[src/rtl/imem_fill_resp_if.sv]
// Line-fill bus between the instruction cache, this responder and the narrow memory port.
// The DUT uses the slave view; the environment (cache + memory) drives the master view.
interface imem_fill_resp_if #(
    parameter int unsigned LINE_W  = 256,
    parameter int unsigned BEAT_W  = 64,
    parameter int unsigned BLK_LEN = 59
);
    logic [BLK_LEN-1:0] b_addr_i;
    logic               b_rd_i;
    logic [LINE_W-1:0]  b_data_i;
    logic               b_dv_i;
    logic [63:0]        m_addr;
    logic               m_rd;
    logic               m_rdy;
    logic [BEAT_W-1:0]  m_data;
    logic               m_dv;

    modport master (
        output b_addr_i, b_rd_i, m_rdy, m_data, m_dv,
        input  b_data_i, b_dv_i, m_addr, m_rd
    );

    modport slave (
        input  b_addr_i, b_rd_i, m_rdy, m_data, m_dv,
        output b_data_i, b_dv_i, m_addr, m_rd
    );
endinterface

[src/rtl/imem_fill_resp.sv]
// I-cache line-fill responder: splits a line request into ascending beat reads on a
// pipelined memory port, assembles the returned beats and delivers the line with a one-cycle pulse.
module imem_fill_resp #(
    parameter int unsigned LINE_W    = 256,
    parameter int unsigned BEAT_W    = 64,
    parameter int unsigned BLK_LEN   = 59,
    parameter int unsigned MAX_OUTST = 4
) (
    input  logic            clk,
    input  logic            rst_n,
    imem_fill_resp_if.slave bus
);
    localparam int unsigned BEATS = LINE_W / BEAT_W;
    localparam int unsigned CNT_W = $clog2(BEATS + 1);
    localparam int unsigned LOFF  = 64 - BLK_LEN;
    localparam int unsigned BOFF  = $clog2(BEAT_W / 8);

    typedef enum logic [2:0] {IDLE, ISSUE, DRAIN, DONE, HOLD} state_e;

    state_e             state_q, state_d;
    logic [BLK_LEN-1:0] blk_q, blk_d;
    logic [CNT_W-1:0]   iss_q, iss_d;
    logic [CNT_W-1:0]   rcv_q, rcv_d;
    logic [CNT_W-1:0]   outst;
    logic               abort_q, abort_d;
    logic [LINE_W-1:0]  line_q, line_d;
    logic               b_dv_q;
    logic               m_rd;

    always_comb begin
        state_d = state_q;
        blk_d   = blk_q;
        iss_d   = iss_q;
        rcv_d   = rcv_q;
        abort_d = abort_q;
        line_d  = line_q;
        m_rd    = 1'b0;
        outst   = iss_q - rcv_q;

        // A beat with nothing outstanding is a protocol error and is dropped.
        if ((state_q == ISSUE || state_q == DRAIN) && bus.m_dv && outst != '0) begin
            for (int unsigned k = 0; k < BEATS; k++) begin
                if (rcv_q == CNT_W'(k)) line_d[k*BEAT_W +: BEAT_W] = bus.m_data;
            end
            rcv_d = rcv_q + CNT_W'(1);
        end

        case (state_q)
            IDLE: begin
                if (bus.b_rd_i) begin
                    blk_d   = bus.b_addr_i;
                    iss_d   = '0;
                    rcv_d   = '0;
                    abort_d = 1'b0;
                    state_d = ISSUE;
                end
            end
            ISSUE: begin
                if (!bus.b_rd_i) begin
                    abort_d = 1'b1;
                    state_d = DRAIN;
                end else begin
                    m_rd = (outst < CNT_W'(MAX_OUTST));
                    if (m_rd && bus.m_rdy) begin
                        iss_d = iss_q + CNT_W'(1);
                        if (iss_q == CNT_W'(BEATS - 1)) state_d = DRAIN;
                    end
                end
            end
            DRAIN: begin
                // Decide on next-cycle counts so the final beat moves straight on.
                if (abort_q) begin
                    if (iss_d == rcv_d) state_d = IDLE;
                end else if (rcv_d == CNT_W'(BEATS)) begin
                    state_d = DONE;
                end
            end
            DONE:    state_d = HOLD;
            HOLD:    if (!bus.b_rd_i) state_d = IDLE;
            default: state_d = IDLE;
        endcase
    end

    always_ff @(posedge clk) begin
        if (!rst_n) begin
            state_q <= IDLE;
            blk_q   <= '0;
            iss_q   <= '0;
            rcv_q   <= '0;
            abort_q <= 1'b0;
            line_q  <= '0;
            b_dv_q  <= 1'b0;
        end else begin
            state_q <= state_d;
            blk_q   <= blk_d;
            iss_q   <= iss_d;
            rcv_q   <= rcv_d;
            abort_q <= abort_d;
            line_q  <= line_d;
            b_dv_q  <= (state_d == DONE);
        end
    end

    assign bus.m_rd     = m_rd;
    assign bus.m_addr   = {blk_q, {LOFF{1'b0}}} | ((64'(iss_q) & 64'(BEATS - 1)) << BOFF);
    assign bus.b_dv_i   = b_dv_q;
    assign bus.b_data_i = line_q;
endmodule
[src/flat_wrapper.sv]
// flat-port wrapper written by rule: the top's interface ports become plain ports
module imem_fill_resp_flat 
#(
    parameter int unsigned LINE_W    = 256,
    parameter int unsigned BEAT_W    = 64,
    parameter int unsigned BLK_LEN   = 59,
    parameter int unsigned MAX_OUTST = 4
)
  (clk, rst_n, bus_b_addr_i, bus_b_rd_i, bus_m_rdy, bus_m_data, bus_m_dv, bus_b_data_i, bus_b_dv_i, bus_m_addr, bus_m_rd);
  imem_fill_resp_if #(.LINE_W(LINE_W), .BEAT_W(BEAT_W), .BLK_LEN(BLK_LEN)) bus_i ();
  input  logic clk;
  input  logic rst_n;
  input wire logic [$bits(bus_i.b_addr_i)-1:0] bus_b_addr_i;
  input wire logic [$bits(bus_i.b_rd_i)-1:0] bus_b_rd_i;
  input wire logic [$bits(bus_i.m_rdy)-1:0] bus_m_rdy;
  input wire logic [$bits(bus_i.m_data)-1:0] bus_m_data;
  input wire logic [$bits(bus_i.m_dv)-1:0] bus_m_dv;
  output wire logic [$bits(bus_i.b_data_i)-1:0] bus_b_data_i;
  output wire logic [$bits(bus_i.b_dv_i)-1:0] bus_b_dv_i;
  output wire logic [$bits(bus_i.m_addr)-1:0] bus_m_addr;
  output wire logic [$bits(bus_i.m_rd)-1:0] bus_m_rd;
  assign bus_i.b_addr_i = bus_b_addr_i;
  assign bus_i.b_rd_i = bus_b_rd_i;
  assign bus_i.m_rdy = bus_m_rdy;
  assign bus_i.m_data = bus_m_data;
  assign bus_i.m_dv = bus_m_dv;
  assign bus_b_data_i = bus_i.b_data_i;
  assign bus_b_dv_i = bus_i.b_dv_i;
  assign bus_m_addr = bus_i.m_addr;
  assign bus_m_rd = bus_i.m_rd;
  imem_fill_resp #(.LINE_W(LINE_W), .BEAT_W(BEAT_W), .BLK_LEN(BLK_LEN), .MAX_OUTST(MAX_OUTST)) u_core (.clk(clk), .rst_n(rst_n), .bus(bus_i));
endmodule
[config.mk]
export PLATFORM = asap7
export DESIGN_NAME = imem_fill_resp_flat
export DESIGN_NICKNAME = d
export VERILOG_FILES = /design/src/rtl/imem_fill_resp_if.sv /design/src/rtl/imem_fill_resp.sv /design/src/flat_wrapper.sv
export SDC_FILE = /design/constraint.sdc
export NUM_CORES = 1
export LEC_CHECK = 0
export ABC_AREA = 1
export BUFFER_PORTS_ARGS = -buffer_cell BUFx4_ASAP7_75t_R
export CORE_ASPECT_RATIO = 0.75
export CORE_MARGIN = 1.5
export CORE_UTILIZATION = 44
export CORNER = WC
export CTS_CLUSTER_SIZE = 14
export DETAILED_ROUTE_END_ITERATION = 8
export GPL_TIMING_DRIVEN = 0
export MAX_ROUTING_LAYER = M5
export PLACE_DENSITY = 0.73
export SYNTH_ARGS = -nofsm -noshare
export SYNTH_HDL_FRONTEND = slang
export SYNTH_SLANG_ARGS = --single-unit
[constraint.sdc]
# times in ps, capacitances in fF
create_clock -name clk -period 640 [get_ports clk]
set_input_delay 192 -clock clk [delete_from_list [all_inputs] [get_ports clk]]
set_output_delay 192 -clock clk [all_outputs]
set_load 10 [all_outputs]
==> impl_metrics.env, run 1 <==
export IMPL_p_comb_frac=0.155
export IMPL_cellLeakagePower_nw=4280
export IMPL_totalPowerFinal_mw=1.05
export IMPL_tightest_slew_ps=133
export IMPL_finalNetCount=2154
export IMPL_fin_cells=2162
export IMPL_pre_cts_slack_ps=50.9
export IMPL_finClkSkew_ps=16.3
export IMPL_cts_clk_slew_worst_paths_ps=20
export IMPL_drc=0
export IMPL_grtUsageTotal=0.140
export IMPL_p_sw_mw=0.266
export IMPL_grt_max_degree=15
export IMPL_clk_path_buf_depth=3
export IMPL_avgViaCountPerCell=6.83
export IMPL_synth_comb_area_leader="compound AO/OA/AOI/OAI gates"
export IMPL_synth_compound_area_frac=0.311
export IMPL_place_congestion=0.619
export IMPL_grt_pass1_vias=13800
export IMPL_max_stage_delay_ps=88
export IMPL_min_period_ps=632
export IMPL_arrival_ps=440
export IMPL_hold_path_class="in2reg"
export IMPL_crit_family="flip-flops"
export IMPL_wl_um=5580
export IMPL_die_h_um=21.7
export IMPL_synth_simple_gate_area_frac=0.0776
export IMPL_synth_area_per_cell_sq_um=0.133
export IMPL_maxCapViolCount=0
export IMPL_io_pins=450
export IMPL_fmax_mhz=1580
export IMPL_initialDrtViolationCount=230
export IMPL_period_share=0.987
export IMPL_clkSinkCount=326
export IMPL_die_area_sq_um=605
export IMPL_synth_xor_area_frac=0.00314
export IMPL_hold_viol=0
export IMPL_setup_ws_ps=8.19
export IMPL_worstSetupPathType="reg2out"
export IMPL_tritoncts="built"
export IMPL_num_vias=14800
export IMPL_p_per_area_nw_per_um2=3980
export IMPL_pwr_share_clk=0.369
export IMPL_start_kind="flip-flop"
export IMPL_hpwl_um=4390
export IMPL_antenna_cells=0
export IMPL_drv_slew=0
export IMPL_htree_levels=1
export IMPL_p_int_mw=0.778
export IMPL_ys_seq_area_frac=0.465
export IMPL_switching_share=0.254
export IMPL_yosysUniqueCellTypes=30
export IMPL_start_util=0.449
export IMPL_cp_max_fo=4
export IMPL_peakVddDrop_mv=2.19
export IMPL_fp_row_count=68
export IMPL_dp_cells=2124
export IMPL_die_width_um=27.9
export IMPL_drt_pass1_iterations=4
export IMPL_seqPwrFrac=0.475
export IMPL_worstPathRequired_ps=448
export IMPL_critical_path_slowest_cell="DFFHQNx1"
export IMPL_drive_gt1_frac=0.491
export IMPL_root_buffer="BUFx8"
export IMPL_path_cells="INVx2, NAND2x1, AO21x1, XOR2x2, NOR2x1, BUFx6f"
export IMPL_finalSetupViolations=0
export IMPL_hold_buffers=0
export IMPL_port_buffers=446
export IMPL_status="complete, no violations"
export IMPL_ant_nets=0
export IMPL_max_slew_margin=0.584
export IMPL_wl_per_cell_um=2.58
export IMPL_synth_area_sq_um=205
export IMPL_core_area_sq_um=456
export IMPL_clk_latency_ps=139
export IMPL_grt_setup_unrepaired="yes"
export IMPL_synth_fa_ha_area_frac=0
export IMPL_overflow=0
export IMPL_critPathBufInv=2
export IMPL_crit_path_end_kind="output pin"
export IMPL_ys_seq_elements=326
export IMPL_numCtsBuffers=27
export IMPL_yosys_warnings=1
export IMPL_fillers=2312
export IMPL_syn_inst=1540
export IMPL_area_growth_pct=28.9
export IMPL_grt_pass1_wl_um=8190
what timing repair did:
action / 4_1_cts / 5_1_grt
setup buffers: 6 / 3
setup endpoints to repair: 1 / 1
gates resized for setup: 2 / 3
pin swaps: 1 / 2
cell usage after synthesis (all sizes together):
library cell  instances  area share
INV                 397       0.086
OA21                378        0.19
DFFHQN              326        0.46
NOR2                139       0.060
AOI211              127        0.11
BUF                 110       0.058
NAND2                13      0.0056
AND3                 10      0.0049
AOI21                 7      0.0040
AO21                  6      0.0026
OAI21                 6      0.0034
AND2                  5      0.0021
NAND3                 4      0.0031
AOI22                 2      0.0014
NOR3                  2      0.0016
XNOR2                 2      0.0016
XOR2                  2      0.0016
AO32                  1     0.00057
AOI221                1      0.0010
OA211                 1     0.00057
TIELO                 1     0.00021
layout by cell type (no fill, tap or decap), types with 7 or more instances in the layout:
| master | count |
|---|---|
| BUFx4 | 445 |
| INVx1 | 390 |
| OA21x2 | 378 |
| DFFHQNx1 | 326 |
| NOR2x1 | 136 |
| AOI211x1 | 127 |
| BUFx2 | 83 |
| BUFx16f | 24 |
| BUFx6f | 16 |
| BUFx12f | 14 |
| NAND2x1 | 12 |
| AND3x1 | 8 |
| BUFx3 | 7 |
| AOI21x1 | 7 |
kinds of logic (layout without fill, tap and decap cells):
logic type	count (synthesis)	in the layout
AO/OA/AOI/OAI	529	529
buffers and inverters	507	991
flip-flops	326	326
AND/OR/NAND/NOR	173	173
XOR/XNOR	4	4
other	1	3
power groups by stage:
stage | clock network (mW) | registers (mW) | logic (mW)
5_1_grt | 0.407 | 0.498 | 0.168
4_1_cts | 0.391 | 0.498 | 0.163
3_5_place_dp | 0 | 0.513 | 0.162
2_1_floorplan | 0 | 0.512 | 0.112
6_report | 0.387 | 0.498 | 0.163
3_3_place_gp | 0 | 0.513 | 0.161
stage by stage:
stage               hold WS, ps  setup TNS (ps)  utilization  instance area (sq um)
detailed placement         99.3               0        0.557                    254
finish                     99.6               0        0.578                    264
floorplan                   111               0            -                    205
global placement           99.9               0        0.557                    254
global route               92.0           -8.09        0.578                    264
CTS                        94.1               0        0.577                    263
sequential cells by signal (all words and copies together), names as in the netlist:
| signal | flops |
|---|---|
| u_core.bus.b_data_i | 256 |
| u_core.blk_q | 59 |
| u_core.iss_q | 3 |
| u_core.rcv_q | 3 |
| u_core.state_q | 3 |
| u_core.abort_q | 1 |
| u_core.bus.b_dv_i | 1 |
worst paths after layout:
kind,startpoint,to,slack (ps),cells after the start
worst max-delay path,u_core.rcv_q[1],bus_m_rd,8,6
worst min-delay path,bus_b_addr_i[43],u_core.blk_q[43],100,2
worst max register to register,u_core.iss_q[0],u_core.bus.b_data_i[217],76,10
worst min register to register,u_core.bus.b_data_i[80],u_core.bus.b_data_i[80],100,3
layout make-up:
cell class | instances | area, sq um | share of cell area
clock inverter | 2 | 0.467 | 0.00177
timing repair buffer | 455 | 46.2 | 0.175
clock buffer | 27 | 8.22 | 0.0312
buffer | 110 | 11.9 | 0.0450
sequential | 326 | 95.1 | 0.361
tie | 3 | 0.131 | 0.000498
inverter | 397 | 17.6 | 0.0666
tap | 136 | 3.97 | 0.0150
multi-input combinational | 706 | 80.1 | 0.304
routing by layer:
layer / track usage / routed length, um
M6: - / 0
M5: 0.0358 / 332
M2: 0.250 / 2220
M7: - / 0
M4: 0.0496 / 626
M3: 0.196 / 2400
No activity file was read; power rests on OpenSTA's default activity.
==> run 2: changes to the inputs <==
--- a/config.mk
+++ b/config.mk
@@ -15,7 +15,7 @@
 export DETAILED_ROUTE_END_ITERATION = 8
 export GPL_TIMING_DRIVEN = 0
 export MAX_ROUTING_LAYER = M5
-export PLACE_DENSITY = 0.73
+export PLACE_DENSITY = 0.75
 export SYNTH_ARGS = -nofsm -noshare
 export SYNTH_HDL_FRONTEND = slang
 export SYNTH_SLANG_ARGS = --single-unit
==> constraint.sdc (replaced) <==
# times in ps, capacitances in fF
create_clock -name clk -period 560 [get_ports clk]
set_input_delay 168 -clock clk [delete_from_list [all_inputs] [get_ports clk]]
set_output_delay 168 -clock clk [all_outputs]
set_load 10 [all_outputs]
==> run 2 against run 1 <==
The flow now finishes with violations (setup timing). Clock power increased by 14%. Global-route usage decreased by 0.17 points. Largest power group unchanged. First-iteration DRC count increased by 36%. Utilization increased by 0.18 points. Clock skew decreased by 0.82 ps. Critical endpoint unchanged. Register-to-register slack got worse by 54 ps. Sequential power increased by 14%. Largest cell class unchanged. Clock-buffer cell count unchanged.
==> impl_metrics.env, run 2 (synthesis results as in run 1) <==
export IMPL_largest_register_ffs=256
export IMPL_drv_slew=0
export IMPL_final_common_cell="BUFx4"
export IMPL_fmax_mhz=1660
export IMPL_avgViaCountPerCell=6.80
export IMPL_grt_pass1_vias=14100
export IMPL_period_share=1.07
export IMPL_drc=0
export IMPL_crit_family="flip-flops"
export IMPL_root_buffer="BUFx8"
export IMPL_p_per_area_nw_per_um2=4530
export IMPL_min_period_ps=602
export IMPL_cpMostUsedCell="NOR2x1"
export IMPL_max_slew_margin=0.572
export IMPL_p_int_mw=0.890
export IMPL_cp_max_fo=4
export IMPL_setup_ws_ps=-41.5
export IMPL_cellLeakagePower_nw=4300
export IMPL_ff_latch_area_sq_um=95.1
export IMPL_pwr_share_clk=0.370
export IMPL_num_vias=14700
export IMPL_route_m4_wl_um=636
export IMPL_initialDrtViolationCount=313
export IMPL_seqPwrFrac=0.475
export IMPL_fillers=2251
export IMPL_switching_share=0.254
export IMPL_numCtsBuffers=27
export IMPL_grt_pass1_wl_um=8170
export IMPL_p_sw_mw=0.304
export IMPL_cts_clk_slew_worst_paths_ps=20
export IMPL_finalSetupViolations=1
export IMPL_grtUsageTotal=0.138
export IMPL_htree_levels=1
export IMPL_critical_path_slowest_cell="DFFHQNx1"
export IMPL_post_route_util=0.580
export IMPL_max_stage_delay_ps=90
export IMPL_die_area_sq_um=605
export IMPL_worstPathRequired_ps=392
export IMPL_ant_nets=0
export IMPL_antenna_cells=0
export IMPL_area_growth_pct=29.3
export IMPL_finalNetCount=2161
export IMPL_wl_m3_um=2380
export IMPL_layout_common_cells="444 x BUFx4, 390 x INVx1, 378 x OA21x2"
export IMPL_hold_path_class="in2reg"
export IMPL_rrSetupSlack_ps=22
export IMPL_clk_latency_ps=139
export IMPL_die_width_um=27.9
export IMPL_wl_m2_um=2150
export IMPL_drive_gt1_frac=0.493
export IMPL_critPathBufInv=2
export IMPL_hpwl_um=4260
export IMPL_tightest_slew_ps=137
export IMPL_io_pins=450
export IMPL_tritoncts="built"
export IMPL_multiInputGateArea_sq_um=80.2
export IMPL_die_h_um=21.7
export IMPL_grt_max_degree=15
export IMPL_port_buffers=446
export IMPL_worstSetupPathType="reg2out"
export IMPL_clk_path_buf_depth=3
export IMPL_hold_viol=0
export IMPL_grt_setup_unrepaired="yes"
export IMPL_violations="setup timing"
export IMPL_hold_buffers=0
export IMPL_start_kind="flip-flop"
export IMPL_status="finished, violations left"
export IMPL_p_comb_frac=0.155
export IMPL_wl_per_cell_um=2.54
export IMPL_core_area_sq_um=456
export IMPL_fp_row_count=68
export IMPL_path_cells="INVx2, NOR2x1, AO21x1, XOR2x2, NOR2x1, BUFx6f"
export IMPL_maxCapViolCount=0
export IMPL_finClkSkew_ps=15.5
export IMPL_drt_pass1_iterations=4
export IMPL_crit_path_end_kind="output pin"
export IMPL_wl_um=5500
export IMPL_arrival_ps=434
export IMPL_pre_cts_slack_ps=-14.6
export IMPL_overflow=0
export IMPL_hold_ws_ps=75.1
export IMPL_peakVddDrop_mv=2.14
export IMPL_start_util=0.449
export IMPL_clkSinkCount=326
export IMPL_place_congestion=0.621
## run 2: changes by cell type in the layout (fill, tap and decap cells not counted), sizes merged
cell / before / now
BUF: 592 / 599
## run 2: cell type report
class	count	share of cell area
Inverter	397	0.0665
Sequential cell	326	0.359
Tie cell	3	0.000496
Clock inverter	2	0.00176
Timing Repair Buffer	462	0.177
Multi-Input combinational cell	706	0.303
Clock buffer	27	0.0311
Buffer	110	0.0455
Tap cell	136	0.0150
## run 2: timing repair
item	CTS	global route
pin swaps	2	2
resized for setup	8	14
setup buffers	8	8
setup endpoints to repair	27	88
endpoints found under the hold margin	0	0
cloned	0	0
## run 2: worst paths after layout
check	startpoint	to	cells after the start
worst max-delay path	u_core.rcv_q[1]	bus_m_rd	6
worst min-delay path	bus_b_addr_i[19]	u_core.blk_q[19]	2
worst max register to register	u_core.rcv_q[0]	u_core.bus.b_data_i[11]	10
worst min register to register	u_core.bus.b_data_i[188]	u_core.bus.b_data_i[188]	3
## run 2: power by group through the flow
stage | logic [mW] | registers (mW) | clock network, mW
after floorplan | 0.127 | 0.585 | 0
after global placement | 0.183 | 0.586 | 0
after detailed placement | 0.184 | 0.586 | 0
after CTS | 0.186 | 0.569 | 0.447
after global routing | 0.192 | 0.569 | 0.464
final | 0.186 | 0.569 | 0.443
## run 2: through the flow
step                      TNS [ps]  cell area [sq um]  cells  power [mW]
after floorplan                  0                205   1542       0.713
after global placement       -94.6                254   2124       0.769
after detailed placement      -158                254   2124       0.770
after CTS                    -44.7                264   2161        1.20
after global routing         -60.1                264   2169        1.23
final                        -41.5                264   2169        1.20
## run 2: routing by layer
layer | global-route usage | vias up | part of all wire
M7 | - | - | 0
M6 | - | 0 | 0
M5 | 0.0353 | 0 | 0.060
M4 | 0.0492 | 285 | 0.12
M3 | 0.198 | 908 | 0.43
M2 | 0.242 | 7778 | 0.39
M1 | - | 5772 | -
